File: src/rtl/cla_seq_pkg.sv
`timescale 1ns/1ps
`default_nettype none
// ============================================================================
//  Module      : cla_seq_pkg
//  Description : Shared types and constants for the sequential CLA adder.
//                Holds the controller state encoding, the nibble width and
//                a helper that sizes the nibble index counter.
//  Revision    : 1.0 - initial release
// ============================================================================
package cla_seq_pkg;

    // Width of the single carry-lookahead slice that is reused every cycle.
    localparam int NIB_W = 4;

    typedef enum logic [1:0] {
        IDLE = 2'd0,
        RUN  = 2'd1,
        DONE = 2'd2
    } state_t;

    // Bits needed to count nibble steps 0..NIB-1; never narrower than 1.
    function automatic int nib_bits(input int width);
        int nib;
        nib = width / NIB_W;
        return (nib <= 1) ? 1 : $clog2(nib);
    endfunction

endpackage
`default_nettype wire

File: src/rtl/cla_seq_adder_cla4.sv
`timescale 1ns/1ps
`default_nettype none
// ============================================================================
//  Module      : cla_seq_adder_cla4
//  Description : Purely combinational 4-bit carry-lookahead adder slice.
//  Ports       : i_a, i_b  - nibble operands
//                i_cin     - carry in
//                o_sum     - nibble sum
//                o_cout    - carry out of bit 3
//  Revision    : 1.0 - initial release
// ============================================================================
module cla_seq_adder_cla4
    import cla_seq_pkg::*;
(
    input  logic [NIB_W-1:0] i_a,
    input  logic [NIB_W-1:0] i_b,
    input  logic             i_cin,
    output logic [NIB_W-1:0] o_sum,
    output logic             o_cout
);

    logic [NIB_W-1:0] w_g;
    logic [NIB_W-1:0] w_p;
    logic [NIB_W:0]   w_c;

    assign w_g = i_a & i_b;
    assign w_p = i_a ^ i_b;

    // Every carry is flattened to two logic levels from g/p and cin.
    assign w_c[0] = i_cin;
    assign w_c[1] = w_g[0] | (w_p[0] & w_c[0]);
    assign w_c[2] = w_g[1] | (w_p[1] & w_g[0]) | (w_p[1] & w_p[0] & w_c[0]);
    assign w_c[3] = w_g[2] | (w_p[2] & w_g[1]) | (w_p[2] & w_p[1] & w_g[0])
                  | (w_p[2] & w_p[1] & w_p[0] & w_c[0]);
    assign w_c[4] = w_g[3] | (w_p[3] & w_g[2]) | (w_p[3] & w_p[2] & w_g[1])
                  | (w_p[3] & w_p[2] & w_p[1] & w_g[0])
                  | (w_p[3] & w_p[2] & w_p[1] & w_p[0] & w_c[0]);

    assign o_sum  = w_p ^ w_c[NIB_W-1:0];
    assign o_cout = w_c[NIB_W];

endmodule
`default_nettype wire

File: src/rtl/cla_seq_adder.sv
`timescale 1ns/1ps
`default_nettype none
// ============================================================================
//  Module      : cla_seq_adder
//  Description : Wide adder that walks one 4-bit CLA slice across a WIDTH-bit
//                operand pair, LSB nibble first, one nibble per clock, with
//                the carry chained through a register.
//  Ports       : clk, rst           - clock, async active-high reset
//                in_valid/in_ready  - operand handshake (a, b, cin[, sub])
//                out_valid/out_ready- result handshake (sum, cout, ovf)
//                busy               - high while RUN or DONE
//  Options     : CLA_SEQ_SUB_EN adds the 'sub' port (A - B when sub=1).
//  Revision    : 1.0 - initial release
// ============================================================================
module cla_seq_adder
    import cla_seq_pkg::*;
#(
    parameter int WIDTH = 16   // multiple of 4, at least 4
)
(
    input  logic             clk,
    input  logic             rst,
    input  logic             in_valid,
    output logic             in_ready,
    input  logic [WIDTH-1:0] a,
    input  logic [WIDTH-1:0] b,
    input  logic             cin,
`ifdef CLA_SEQ_SUB_EN
    input  logic             sub,
`endif
    output logic             out_valid,
    input  logic             out_ready,
    output logic [WIDTH-1:0] sum,
    output logic             cout,
    output logic             ovf,
    output logic             busy
);

    localparam int                  NIB      = WIDTH / NIB_W;
    localparam int                  NIB_BITS = nib_bits(WIDTH);
    localparam logic [NIB_BITS-1:0] LAST_IDX = NIB_BITS'(NIB - 1);

    state_t              state_q, state_d;
    logic [NIB_BITS-1:0] idx_q,   idx_d;
    logic [WIDTH-1:0]    a_q,     a_d;
    logic [WIDTH-1:0]    b_q,     b_d;
    logic [WIDTH-1:0]    sum_q,   sum_d;
    logic                carry_q, carry_d;

    logic [WIDTH-1:0]    w_b_eff;
    logic                w_c0;
    logic [NIB_W-1:0]    w_slice_a;
    logic [NIB_W-1:0]    w_slice_b;
    logic [NIB_W-1:0]    w_slice_sum;
    logic                w_slice_cout;

    // Subtraction is A + ~B + 1, so only the latched B and first carry change.
`ifdef CLA_SEQ_SUB_EN
    assign w_b_eff = sub ? ~b   : b;
    assign w_c0    = sub ? 1'b1 : cin;
`else
    assign w_b_eff = b;
    assign w_c0    = cin;
`endif

    // Slice operands come straight from registers: one CLA delay per cycle.
    assign w_slice_a = a_q[idx_q * NIB_W +: NIB_W];
    assign w_slice_b = b_q[idx_q * NIB_W +: NIB_W];

    cla_seq_adder_cla4 u_cla4 (
        .i_a    (w_slice_a),
        .i_b    (w_slice_b),
        .i_cin  (carry_q),
        .o_sum  (w_slice_sum),
        .o_cout (w_slice_cout)
    );

    always_comb begin
        state_d = state_q;
        idx_d   = idx_q;
        a_d     = a_q;
        b_d     = b_q;
        sum_d   = sum_q;
        carry_d = carry_q;
        case (state_q)
            IDLE: begin
                if (in_valid) begin
                    a_d     = a;
                    b_d     = w_b_eff;
                    carry_d = w_c0;
                    idx_d   = '0;
                    sum_d   = '0;
                    state_d = RUN;
                end
            end
            RUN: begin
                sum_d[idx_q * NIB_W +: NIB_W] = w_slice_sum;
                carry_d = w_slice_cout;
                if (idx_q == LAST_IDX) begin
                    idx_d   = '0;
                    state_d = DONE;
                end else begin
                    idx_d = idx_q + 1'b1;
                end
            end
            DONE: begin
                if (out_ready) begin
                    state_d = IDLE;
                end
            end
            default: state_d = IDLE;
        endcase
    end

    always_ff @(posedge clk or posedge rst) begin
        if (rst) begin
            state_q <= IDLE;
            idx_q   <= '0;
            a_q     <= '0;
            b_q     <= '0;
            sum_q   <= '0;
            carry_q <= 1'b0;
        end else begin
            state_q <= state_d;
            idx_q   <= idx_d;
            a_q     <= a_d;
            b_q     <= b_d;
            sum_q   <= sum_d;
            carry_q <= carry_d;
        end
    end

    // Reset gates in_ready so nothing looks acceptable while rst is held.
    assign in_ready  = (state_q == IDLE) & ~rst;
    assign out_valid = (state_q == DONE);
    assign busy      = (state_q != IDLE);
    assign sum       = sum_q;
    assign cout      = carry_q;
    // Signed overflow: like-signed operands producing an opposite-signed sum.
    assign ovf       = (a_q[WIDTH-1] == b_q[WIDTH-1]) &
                       (sum_q[WIDTH-1] != a_q[WIDTH-1]);

endmodule
`default_nettype wire

File: config.mk
export PLATFORM = asap7
export DESIGN_NAME = cla_seq_adder
export DESIGN_NICKNAME = d
export VERILOG_FILES = /design/src/rtl/cla_seq_pkg.sv /design/src/rtl/cla_seq_adder_cla4.sv /design/src/rtl/cla_seq_adder.sv
export SDC_FILE = /design/constraint.sdc
export NUM_CORES = 1
export LEC_CHECK = 0
export BUFFER_PORTS_ARGS = -buffer_cell BUFx2_ASAP7_75t_R
export CELL_PAD_IN_SITES_DETAIL_PLACEMENT = 1
export CELL_PAD_IN_SITES_GLOBAL_PLACEMENT = 1
export CORE_ASPECT_RATIO = 0.9
export CORE_UTILIZATION = 28
export CORNER = BC
export CTS_CLUSTER_DIAMETER = 10
export CTS_CLUSTER_SIZE = 30
export DETAILED_ROUTE_END_ITERATION = 6
export PLACE_DENSITY = 0.64
export SLEW_MARGIN = 20
export SYNTH_ARGS = -nofsm -noshare
export SYNTH_HDL_FRONTEND = slang
export SYNTH_SLANG_ARGS = --single-unit
File: constraint.sdc
# times in ps, capacitances in fF
create_clock -name clk -period 375 [get_ports clk]
set_input_delay 18.75 -clock clk [delete_from_list [all_inputs] [get_ports clk]]
set_output_delay 18.75 -clock clk [all_outputs]
set_load 1 [all_outputs]
Yosys cells after proc, flatten, opt, wreduce, memory -nomap -nowiden
Index checks and enable logic that the tools add are counted.
{"block": "word_totals", "reg_bits": 53, "output_inout_bits": 21, "wordCells": 70}
{"block": "classes", "n_addsub": 2, "n_eq_ne": 8, "shifts": 4, "mux": 12, "bitwise": 32, "reduce_logical": 6}
{"operator": "negation 4 -> 34 bit", "n": 1}
{"operator": "variable shift 4 x 34 -> 16 bit, first input constant", "n": 1}
{"operator": "variable part select 4 x 34 -> 16 bit", "n": 1}
{"operator": "one-hot mux 16 bit (2 select lines)", "n": 1}
{"operator": "variable part select 16 x 5 -> 4 bit", "n": 2}
{"operator": "AND 1 bit", "n": 18}
{"operator": "bitwise mux 16 bit", "n": 1}
{"operator": "2-to-1 mux 16 bit", "n": 1}
{"operator": "2-to-1 mux 2 bit", "n": 5}
{"operator": "bitwise OR 1 bit", "n": 10}
{"operator": "XOR 4 bit", "n": 2}
{"operator": "one-hot mux 2 bit (3 select lines)", "n": 1}
{"operator": "AND 4 bit", "n": 1}
{"operator": "equality test 2 bit, second input constant", "n": 2}
{"operator": "inequality test 2 bit, second input constant", "n": 2}
{"operator": "one-hot mux 2 bit (2 select lines)", "n": 1}
{"operator": "AND reduction 2 bit", "n": 2}
{"operator": "nonzero test 2 bit", "n": 2}
{"operator": "AND reduction 3 bit", "n": 1}
{"operator": "adder 2 x 1 -> 2 bit, second input constant", "n": 1}
{"operator": "equality test 2 x 1 -> 1 bit, second input constant", "n": 1}
{"operator": "logical NOT 2 bit", "n": 1}
{"operator": "inequality test 2 x 1 -> 1 bit, second input constant", "n": 1}
{"operator": "one-hot mux 1 bit (2 select lines)", "n": 1}
{"operator": "4 further kinds", "n": 4}

Longest topological paths before layout
Gate-level depths: netlist (run 1).
{"block": "logic_depth", "word_depth": 10, "ltp_mapped": 12}

Modules after synthesis
Synthesis (run 1) repeated with hierarchy kept, for this count alone.
{"block": "hier_totals", "cells_unflattened": 263, "area_unflattened_um2": 40.474}
{"module": "cla_seq_adder", "instances": 1, "cells_per_inst": 250, "area_each_um2": 38.827, "seq_area_each_um2": 20.091}
{"module": "cla_seq_adder_cla4", "instances": 1, "cells_per_inst": 13, "area_each_um2": 1.648, "seq_area_each_um2": 0.000}

Worst setup path after synthesis (run 1)
No wires, ideal clock.
{"block": "synth_timing", "path_type": "register -> register", "start": "register idx_q[0]", "end": "register sum_q[15], in the netlist sum[15]", "setup_time_ps": 14.7, "arrival_ps": 256.2, "path_slack_ps": 104.1, "path_stages_with_launch": 13, "path_buffers": 2, "cell_sequence": "DFFASRHQNx1 -> BUFx6f -> BUFx6f -> AND2x2 -> AO21x1 -> OR2x2 -> OA21x2 -> FAx1 -> INVx1 -> MAJx2 -> MAJx2 -> XNOR2x1 -> AO22x2"}
{"block": "synth_between", "elab_chain_len": 10, "elab_cells_between_ends": 25, "cone_classes": "add/sub (1); shift (4); mux (2); bitwise (18)"}
{"item": "start: declaration", "line": "cla_seq_adder.sv:44", "rtl": "logic [NIB_BITS-1:0] idx_q, idx_d;"}
{"item": "start signal: assignment", "line": "cla_seq_adder.sv:125", "rtl": "idx_q <= idx_d;"}
{"item": "variable part select 16 x 5 -> 4 bit, on equally long branches", "line": "cla_seq_adder.sv:67, cla_seq_adder.sv:68"}
{"item": "XOR 4 bit or AND 4 bit (tied branches)", "line": "cla_seq_adder_cla4.sv:27, cla_seq_adder_cla4.sv:26"}
{"item": "AND 1 bit, on equally long branches", "line": "cla_seq_adder_cla4.sv:33, cla_seq_adder_cla4.sv:34"}
{"item": "bitwise OR 1 bit (tied with other cells)", "line": "cla_seq_adder_cla4.sv:33", "rtl": "assign w_c[3] = w_g[2] | (w_p[2] & w_g[1]) | (w_p[2] & w_p[1] & w_g[0])"}
{"item": "bitwise OR 1 bit or AND 1 bit (tied branches)", "line": "cla_seq_adder_cla4.sv:33, cla_seq_adder_cla4.sv:34"}
{"item": "bitwise OR 1 bit", "line": "cla_seq_adder_cla4.sv:34", "rtl": "| (w_p[2] & w_p[1] & w_p[0] & w_c[0]);"}
{"item": "XOR 4 bit", "line": "cla_seq_adder_cla4.sv:39", "rtl": "assign o_sum = w_p ^ w_c[NIB_W-1:0];"}
{"item": "variable part select 4 x 34 -> 16 bit", "line": "cla_seq_adder.sv:97", "rtl": "sum_d[idx_q * NIB_W +: NIB_W] = w_slice_sum;"}
{"item": "bitwise mux 16 bit *", "line": "cla_seq_adder.sv:97"}
{"item": "one-hot mux 16 bit (2 select lines) *", "line": "cla_seq_adder.sv:85", "rtl": "case (state_q)"}
{"item": "end signal: assignment", "line": "cla_seq_adder.sv:128", "rtl": "sum_q <= sum_d;"}
{"item": "end: declaration", "line": "cla_seq_adder.sv:47", "rtl": "logic [WIDTH-1:0] sum_q, sum_d;"}
Mark *: on every way between the ends. The rest lies on a longest branch, timed or not.
A chain may end at the register's enable or synchronous reset.

Final worst setup path (run 1)
{"block": "layout_timing", "start": "register idx_q[1]", "end": "register sum_q[1], in the netlist sum[1]"}
Same word-level chain as after synthesis.

==> flow_summary.json, run 1 <==
{
  "peakVddDrop_mv": 4.72,
  "fillers": 866,
  "layout_common_cells": "113 x BUFx2, 53 x DFFASRHQNx1, 53 x TIEHIx1",
  "via_per_inst": 5.84,
  "synth_cell_types": 29,
  "synthesis.area_sq_um": 40.2,
  "die_h_um": 13.4,
  "timing.final.crit_share_pct": 71.2,
  "maxSlewViolCount": 0,
  "maxCapViolCount": 0,
  "synth_compound_area_share_pct": 20.8,
  "hold_violations": 0,
  "skew_ps": 3.41,
  "portBuffers": 57,
  "clk_latency_ps": 45,
  "syn2layout_area_growth_pct": 32.6,
  "synth-seq-cells": 53,
  "p_leak_nw": 25.8,
  "cp_top_family": "flip-flops",
  "slowest_delay_ps": 81,
  "gp_congestion": 0.521,
  "max_freq_mhz": 3740,
  "coreArea_sq_um": 139,
  "num-nets-final": 477,
  "grt_pass1_wl_um": 1420,
  "critPathBufInv": 2,
  "path_max_fanout": 18,
  "h-tree-depth": 2,
  "cts_setup_buffers": 0,
  "startpoint_type": "flop",
  "grt_max_degree": 54,
  "wl_per_cell_um": 1.69,
  "crit_path_top_delay_cell": "DFFASRHQNx1",
  "maxSlewHeadroom_pct": 61.6,
  "clock_path_buffers": 2,
  "synth_comb_area_leader": "compound AO/OA/AOI/OAI gates",
  "worst_pin_slew_ps": 123,
  "ys.warnings.count": 1,
  "final_common_cell": "BUFx2",
  "p_per_area_nw_per_um2": 26100,
  "avgSynthCellArea_sq_um": 0.145,
  "placed_area_sq_um": 48.1,
  "vias": 3042,
  "multi_input_comb_area_sq_um": 17.1,
  "synthAdderAreaFrac_pct": 2.00,
  "setup_tns_ps": 0,
  "seq_area_sq_um": 20.1,
  "hold_path_class": "input pin to flop",
  "placedCellCount": 457,
  "final_area_sq_um": 53.3,
  "rsz0062_at_grt": "no",
  "finalCriticalPeriod_ps": 267,
  "synth.yosys.seq_area_share_pct": 50.0,
  "ant_nets": 0,
  "hold_buffers": 55,
  "crit_chain": "INVx2 > OA21x2 > FAx1 > INVx1 > FAx1 > OA21x2",
  "status": "finished clean",
  "drcViolationCount": 0,
  "crit_path_end_kind": "flop",
  "cts_inserted_buffers": 5,
  "finalSetupViolCount": 0,
  "layout-drive-gt1-share_pct": 46.5,
  "cts_sinks": 53,
  "die_area_sq_um": 195,
  "die-width_um": 14.6,
  "worstPathRequired_ps": 408,
  "synth-simple-area-share_pct": 18.2,
  "postSynthCellCount": 277,
  "worstPathArrival_ps": 300,
  "first_iter_violations": 72,
  "dr.pass1.iters": 3,
  "pin_count": 58,
  "n_antenna_cell": 0,
  "grt_pass1_vias": 2944,
  "clk_pin_slew_ps": 23,
  "ctsResizeCount": 0,
  "ctsRootBufferMaster": "BUFx4",
  "wl_um": 883,
  "final_cells": 521,
  "row_count": 41,
  "synthXorXnorAreaFrac_pct": 1.63,
  "path_class": "flop to flop",
  "grt.total_usage_pct": 5.67,
  "gr-total-overflow": 0,
  "dp_hpwl_um": 642,
  "start_util_pct": 28.8,
  "cts_tree": "built"
}
final timing paths:
check / from / end / slack, ps / cells past startpoint
worst max register to register: idx_q[1] / sum[1] / 108 / 6
worst min-delay path: cin / cout / 2 / 4
min in group asynchronous: rst / a_q[5] / 8 / 3
worst max-delay path: idx_q[1] / sum[1] / 108 / 6
worst min register to register: sum[4] / sum[4] / 47 / 2
max in group asynchronous: rst / idx_q[0] / 338 / 3
worst reg2reg max path: stages (launching register included):
cell         delay [ps]
DFFASRHQNx1          81
INVx2                30
OA21x2               26
FAx1                 14
INVx1                16
FAx1                 60
OA21x2               28
flip-flops by register name, indices dropped and copies added, names as in the netlist:
signal   count
sum         16
a_q         16
cout         1
state_q      2
b_q         16
idx_q        2
cell usage after synthesis:
master	instances	area share, %
FAx1	2	1.0
OA21x2	41	10
AND2x2	10	2.2
BUFx3	1	0.22
AO21x1	13	2.8
OAI22x1	1	0.36
BUFx2	11	2.0
INVx1	37	4.0
DFFASRHQNx1	53	50
NOR2x1	9	2.0
NAND2x1	33	7.2
AND3x1	7	1.5
OR3x1	16	3.5
XOR2x2	2	0.80
NOR2x2	2	0.73
MAJx2	3	0.98
XNOR2x1	1	0.44
AO21x2	3	0.76
AOI21x1	1	0.29
AO22x1	4	1.3
OA211x2	10	2.9
TIEHIx1	1	0.11
OAI21x1	4	1.2
OR2x2	4	0.87
INVx2	2	0.29
XNOR2x2	1	0.40
OR4x1	1	0.25
AO22x2	2	0.73
BUFx6f	2	0.73
area by class of cell:
| type | instances | share of cell area [%] |
|---|---|---|
| Timing Repair Buffer | 116 | 16.1 |
| Sequential cell | 53 | 37.7 |
| Clock inverter | 1 | 0.164 |
| Clock buffer | 7 | 1.83 |
| Inverter | 39 | 3.26 |
| Tap cell | 82 | 4.49 |
| Tie cell | 53 | 4.35 |
| Multi-Input combinational cell | 170 | 32.1 |
cell families (layout without fill, tap and decap cells):
| family | count (synthesis) | after routing |
|---|---|---|
| XOR/XNOR | 4 | 4 |
| adder cells (fa/ha/maj) | 5 | 5 |
| AO/OA/AOI/OAI | 79 | 79 |
| flip-flops | 53 | 53 |
| buffers and inverters | 53 | 163 |
| AND/OR/NAND/NOR | 82 | 82 |
| other | 1 | 53 |
routing by layer:
| layer | wire length [um] | global-route usage [%] |
|---|---|---|
| M7 | 0 | 0 |
| M6 | 0 | 0 |
| M5 | 37 | 2.07 |
| M4 | 60 | 2.01 |
| M3 | 408 | 10.7 |
| M2 | 377 | 13.1 |
per-stage QoR:
step | util [%] | total power, W | hold slack [ps] | setup slack [ps]
5_1_grt | 38.2 | 0.00145 | 0.549 | 93.8
6_report | 38.2 | 0.00139 | 2.06 | 108
2_1_floorplan | - | 0.00113 | 23.6 | 104
4_1_cts | 38.2 | 0.00140 | 0.569 | 105
3_5_place_dp | 34.5 | 0.00125 | 35.2 | 111
3_3_place_gp | 34.5 | 0.00124 | 35.1 | 113
where the power goes:
part	switching, W	internal, W	leakage, nW
logic	0.000397	0.000414	18.6
clock network	0.0000717	0.0000699	0.902
registers	0.0000769	0.000361	6.29
Note: power is estimated with default switching activity, not from simulation.
==> inputs of run 2 (changes only) <==
- clock period: 375 -> 275 ps (I/O delays scaled with it)
==> flow_summary.json, run 2 (synthesis results as in run 1) <==
{
  "p_leak_nw": 26.1,
  "vias": 2960,
  "worstPathRequired_ps": 307,
  "syn2layout_area_growth_pct": 34.0,
  "crit_path_top_delay_cell": "DFFASRHQNx1",
  "cts_tree": "built",
  "worst_pin_slew_ps": 122,
  "die-width_um": 14.6,
  "use_m4_pct": 2.07,
  "clk_pin_slew_ps": 22,
  "multi_input_comb_area_sq_um": 17.1,
  "grt.total_usage_pct": 5.63,
  "die_area_sq_um": 195,
  "first_iter_violations": 95,
  "via_per_inst": 5.58,
  "slowest_delay_ps": 56,
  "dr.pass1.iters": 3,
  "gp_congestion": 0.528,
  "grt_pass1_vias": 2979,
  "wl_um": 875,
  "crit_path_end_kind": "flop",
  "final_area_sq_um": 53.8,
  "rsz0062_at_grt": "no",
  "cts_sinks": 53,
  "ctsResizeCount": 0,
  "gr-total-overflow": 0,
  "h-tree-depth": 2,
  "start_util_pct": 28.8,
  "top_usage_layer": "M2",
  "timing.final.crit_share_pct": 93.2,
  "n_antenna_cell": 0,
  "worst_slack_ps": 18.7,
  "num-nets-final": 486,
  "ctsRootBufferMaster": "BUFx4",
  "skew_ps": 4.35,
  "ant_nets": 0,
  "p_per_area_nw_per_um2": 35600,
  "setup_tns_ps": 0,
  "peakVddDrop_mv": 9.76,
  "placed_area_sq_um": 48.6,
  "fillers": 887,
  "m3_usage_pct": 11.2,
  "startpoint_type": "flop",
  "die_h_um": 13.4,
  "final_cells": 530,
  "path_class": "flop to flop",
  "final_common_cell": "BUFx2",
  "layout_common_cells": "116 x BUFx2, 53 x DFFASRHQNx1, 53 x TIEHIx1",
  "layout-drive-gt1-share_pct": 47.5,
  "fin_util_pct": 38.6,
  "use_m2_pct": 12.8,
  "cts_inserted_buffers": 5,
  "placedCellCount": 462,
  "wl_per_cell_um": 1.65,
  "pre_cts_ws_ps": 11.3,
  "finalSetupViolCount": 0,
  "clock_path_buffers": 2,
  "maxSlewViolCount": 0,
  "drcViolationCount": 0,
  "maxCapViolCount": 0,
  "path_max_fanout": 10,
  "coreArea_sq_um": 139,
  "status": "finished clean",
  "crit_chain": "INVx2 > AO21x1 > OR2x2 > OA21x2 > FAx1 > INVx1 > MAJx2 > MAJx2 > XNOR2x1 > OA21x2",
  "row_count": 41,
  "clk_latency_ps": 45,
  "grt_pass1_wl_um": 1410,
  "dp_hpwl_um": 644,
  "grt_max_degree": 54,
  "portBuffers": 57,
  "hold_path_class": "input pin to flop",
  "finalCriticalPeriod_ps": 256,
  "hold_violations": 0,
  "worstPathArrival_ps": 289,
  "max_freq_mhz": 3900,
  "maxSlewHeadroom_pct": 61.8,
  "pin_count": 58,
  "seq_area_sq_um": 20.1
}
==> run 2: metrics by stage <==
step	hold WS, ps	total power, W
4_1_cts	3.99	0.00193
3_5_place_dp	30.3	0.00175
3_3_place_gp	30.1	0.00174
6_report	4.90	0.00192
5_1_grt	3.40	0.00200
2_1_floorplan	18.6	0.00155
==> run 2: routing by layer <==
metal,share of wire (%),wire [um],vias to the layer above
M7,0,0,-
M6,0,0,0
M5,3.2,28,0
M4,7.7,67,31
M3,48,422,114
M2,41,356,1633
M1,-,-,1182
==> run 2: timing repair <==
action | 4_1_cts | 5_1_grt
hold endpoints to repair | 36 | 0
setup endpoints to repair | 0 | 1
setup buffers | 0 | 2
hold buffers | 58 | 0
==> run 2: worst paths after layout <==
path / end / slack, ps / cells past startpoint / from
max: sum[3] / 19 / 10 / idx_q[0]
min: b_q[0] / 5 / 4 / b[0]
max reg2reg: sum[3] / 19 / 10 / idx_q[0]
min reg2reg: sum[7] / 47 / 2 / sum[7]
max in group asynchronous: b_q[3] / 241 / 3 / rst
min in group asynchronous: a_q[5] / 7 / 3 / rst
==> run 2: where the power goes <==
part           total [W]  switching (W)  internal [W]
logic            0.00117       0.000554      0.000614
clock network   0.000158      0.0000915     0.0000669
registers       0.000590      0.0000969      0.000493
total            0.00192       0.000742       0.00117
==> run 2: critical path: cells and delay by family (launching register included) <==
family,cells,cell delay [ps]
AOI/OAI and AO/OA,3,57
xor gates and xnor gates,1,21
adders and majority gates,3,56
buffers and inverters,2,38
DFF,1,56
and+or+nand+nor,1,14
==> run 2: layout make-up <==
cell class,count,area share [%]
Clock inverter,1,0.136
Sequential cell,53,37.4
Timing Repair Buffer,125,17.3
Inverter,39,3.23
Multi-Input combinational cell,170,31.8
Clock buffer,7,1.41
Tie cell,53,4.31
Tap cell,82,4.45
==> inputs of run 3 (changes only) <==
- CAP_MARGIN: unset -> 20
- PLACE_DENSITY: 0.64 -> 0.66
- clock period: 275 -> 220 ps (I/O delays scaled with it)
==> flow_summary.json, run 3 (synthesis results as in run 1) <==
{
  "cp_top_family": "adder cells",
  "drcViolationCount": 0,
  "via_per_inst": 5.51,
  "skew_ps": 3.09,
  "slowest_delay_ps": 48,
  "clock_path_buffers": 2,
  "grt_pass1_vias": 3014,
  "h-tree-depth": 2,
  "status": "finished with violations",
  "critPathBufInv": 2,
  "syn2layout_area_growth_pct": 37.5,
  "ant_nets": 0,
  "clk_latency_ps": 45,
  "cts_inserted_buffers": 5,
  "placed_area_sq_um": 49.8,
  "gr-total-overflow": 0,
  "setup_tns_ps": -283,
  "start_util_pct": 28.8,
  "dr.pass1.iters": 4,
  "cp_common_cell": "MAJx2",
  "coreArea_sq_um": 139,
  "maxSlewViolCount": 0,
  "dp_hpwl_um": 657,
  "maxSlewHeadroom_pct": 60.2,
  "peakVddDrop_mv": 9.32,
  "maxCapViolCount": 0,
  "path_max_fanout": 6,
  "worst_pin_slew_ps": 127,
  "first_iter_violations": 104,
  "max_freq_mhz": 4010,
  "num-nets-final": 500,
  "seq_area_sq_um": 20.1,
  "crit_path_end_kind": "flop",
  "finalSetupViolCount": 13,
  "multi_input_comb_area_sq_um": 17.2,
  "die-width_um": 14.6,
  "worstPathArrival_ps": 281,
  "worst_slack_ps": -29.2,
  "p_leak_nw": 27.4,
  "worstPathRequired_ps": 251,
  "grt_pass1_wl_um": 1450,
  "hold_path_class": "input pin to asynchronous set/reset pin",
  "grt.total_usage_pct": 5.82,
  "clk_pin_slew_ps": 21,
  "cts_sinks": 53,
  "die_area_sq_um": 195,
  "violations": "negative setup slack",
  "finalCriticalPeriod_ps": 249,
  "row_count": 41,
  "hold_violations": 0,
  "whs_ps": 0.963,
  "die_h_um": 13.4,
  "rsz0062_at_grt": "yes",
  "portBuffers": 57,
  "path_class": "flop to flop",
  "wl_um": 884,
  "vias": 2999,
  "n_antenna_cell": 0,
  "startpoint_type": "flop",
  "timing.final.crit_share_pct": 113,
  "p_per_area_nw_per_um2": 45100,
  "grt_max_degree": 54,
  "crit_path_top_delay_cell": "DFFASRHQNx1",
  "layout_common_cells": "116 x BUFx2, 53 x DFFASRHQNx1, 53 x TIEHIx1",
  "final_common_cell": "BUFx2",
  "crit_chain": "BUFx6f > AND2x4 > AO21x1 > OR2x2 > OA21x2 > FAx1 > INVx1 > MAJx2 > MAJx2 > XNOR2x1 > AO22x2",
  "gp_congestion": 0.533,
  "ctsRootBufferMaster": "BUFx4",
  "layout-drive-gt1-share_pct": 49.4,
  "wl_per_cell_um": 1.63,
  "fillers": 929,
  "pin_count": 58,
  "cts_tree": "built",
  "final_area_sq_um": 55.2
}
[run 3: changes by cell type in the layout (fill, tap and decap cells not counted)]
cell    before  now
AO22x1       4    3
AND2x4       0    2
BUFx3        9   22
BUFx6f       1    2
AO22x2       2    3
AND2x2      10    8
[run 3: area by class of cell]
class	instances	area share [%]
Sequential cell	53	36.4
Inverter	39	3.14
Tie cell	53	4.20
Clock buffer	7	1.37
Tap cell	82	4.33
Multi-Input combinational cell	170	31.2
Clock inverter	1	0.132
Timing Repair Buffer	139	19.2
[run 3: per-stage QoR]
step / utilization, % / power, W / instances / setup WS (ps)
CTS: 39.6 / 0.00251 / 544 / -29.6
floorplan: - / 0.00194 / 329 / -46.9
detailed placement: 35.8 / 0.00228 / 476 / -37.5
global placement: 35.8 / 0.00226 / 476 / -33.4
global route: 39.6 / 0.00261 / 544 / -36.1
finish: 39.6 / 0.00249 / 544 / -29.2
[run 3: worst paths after layout]
check | start | endpoint | slack (ps) | cells after the start
worst max-delay path | idx_q[0] | sum[7] | -29 | 11
worst min-delay path | rst | b_q[6] | 1 | 3
worst max register to register | idx_q[0] | sum[7] | -29 | 11
worst min register to register | sum[10] | sum[10] | 47 | 2
max in group asynchronous | rst | b_q[12] | 187 | 3
min in group clk | b[1] | b_q[1] | 2 | 4
[run 3: power by group]
group	total, W	internal (W)	switching [W]
combinational	0.00156	0.000844	0.000719
clock	0.000197	0.0000835	0.000114
sequential	0.000731	0.000616	0.000115
total	0.00249	0.00154	0.000947
[run 3: worst register-to-register path: stages, from the launching register on]
cell and delay (ps):
DFFASRHQNx1 48, BUFx6f 19, AND2x4 14, AO21x1 15, OR2x2 16, OA21x2 14, FAx1 17, INVx1 15
MAJx2 22, MAJx2 21, XNOR2x1 17, AO22x2 20
[run 3: timing repair]
item / CTS / global route
gates resized for setup: 0 / 2
pin swaps: 3 / 5
setup buffers: 2 / 0
endpoints found under the hold margin: 36 / 0
endpoints found under the setup margin: 13 / 13
hold buffers: 58 / 0
cloned: 0 / 0
[run 3: routing by layer]
layer  vias to the layer above  track usage, %  routed length, um
M1                        1210               -                  -
M2                        1634            14.0                371
M3                         123            10.9                413
M4                          32            2.09                 69
M5                           0            1.75                 29
M6                           0               0                  0
M7                           -               0                  0
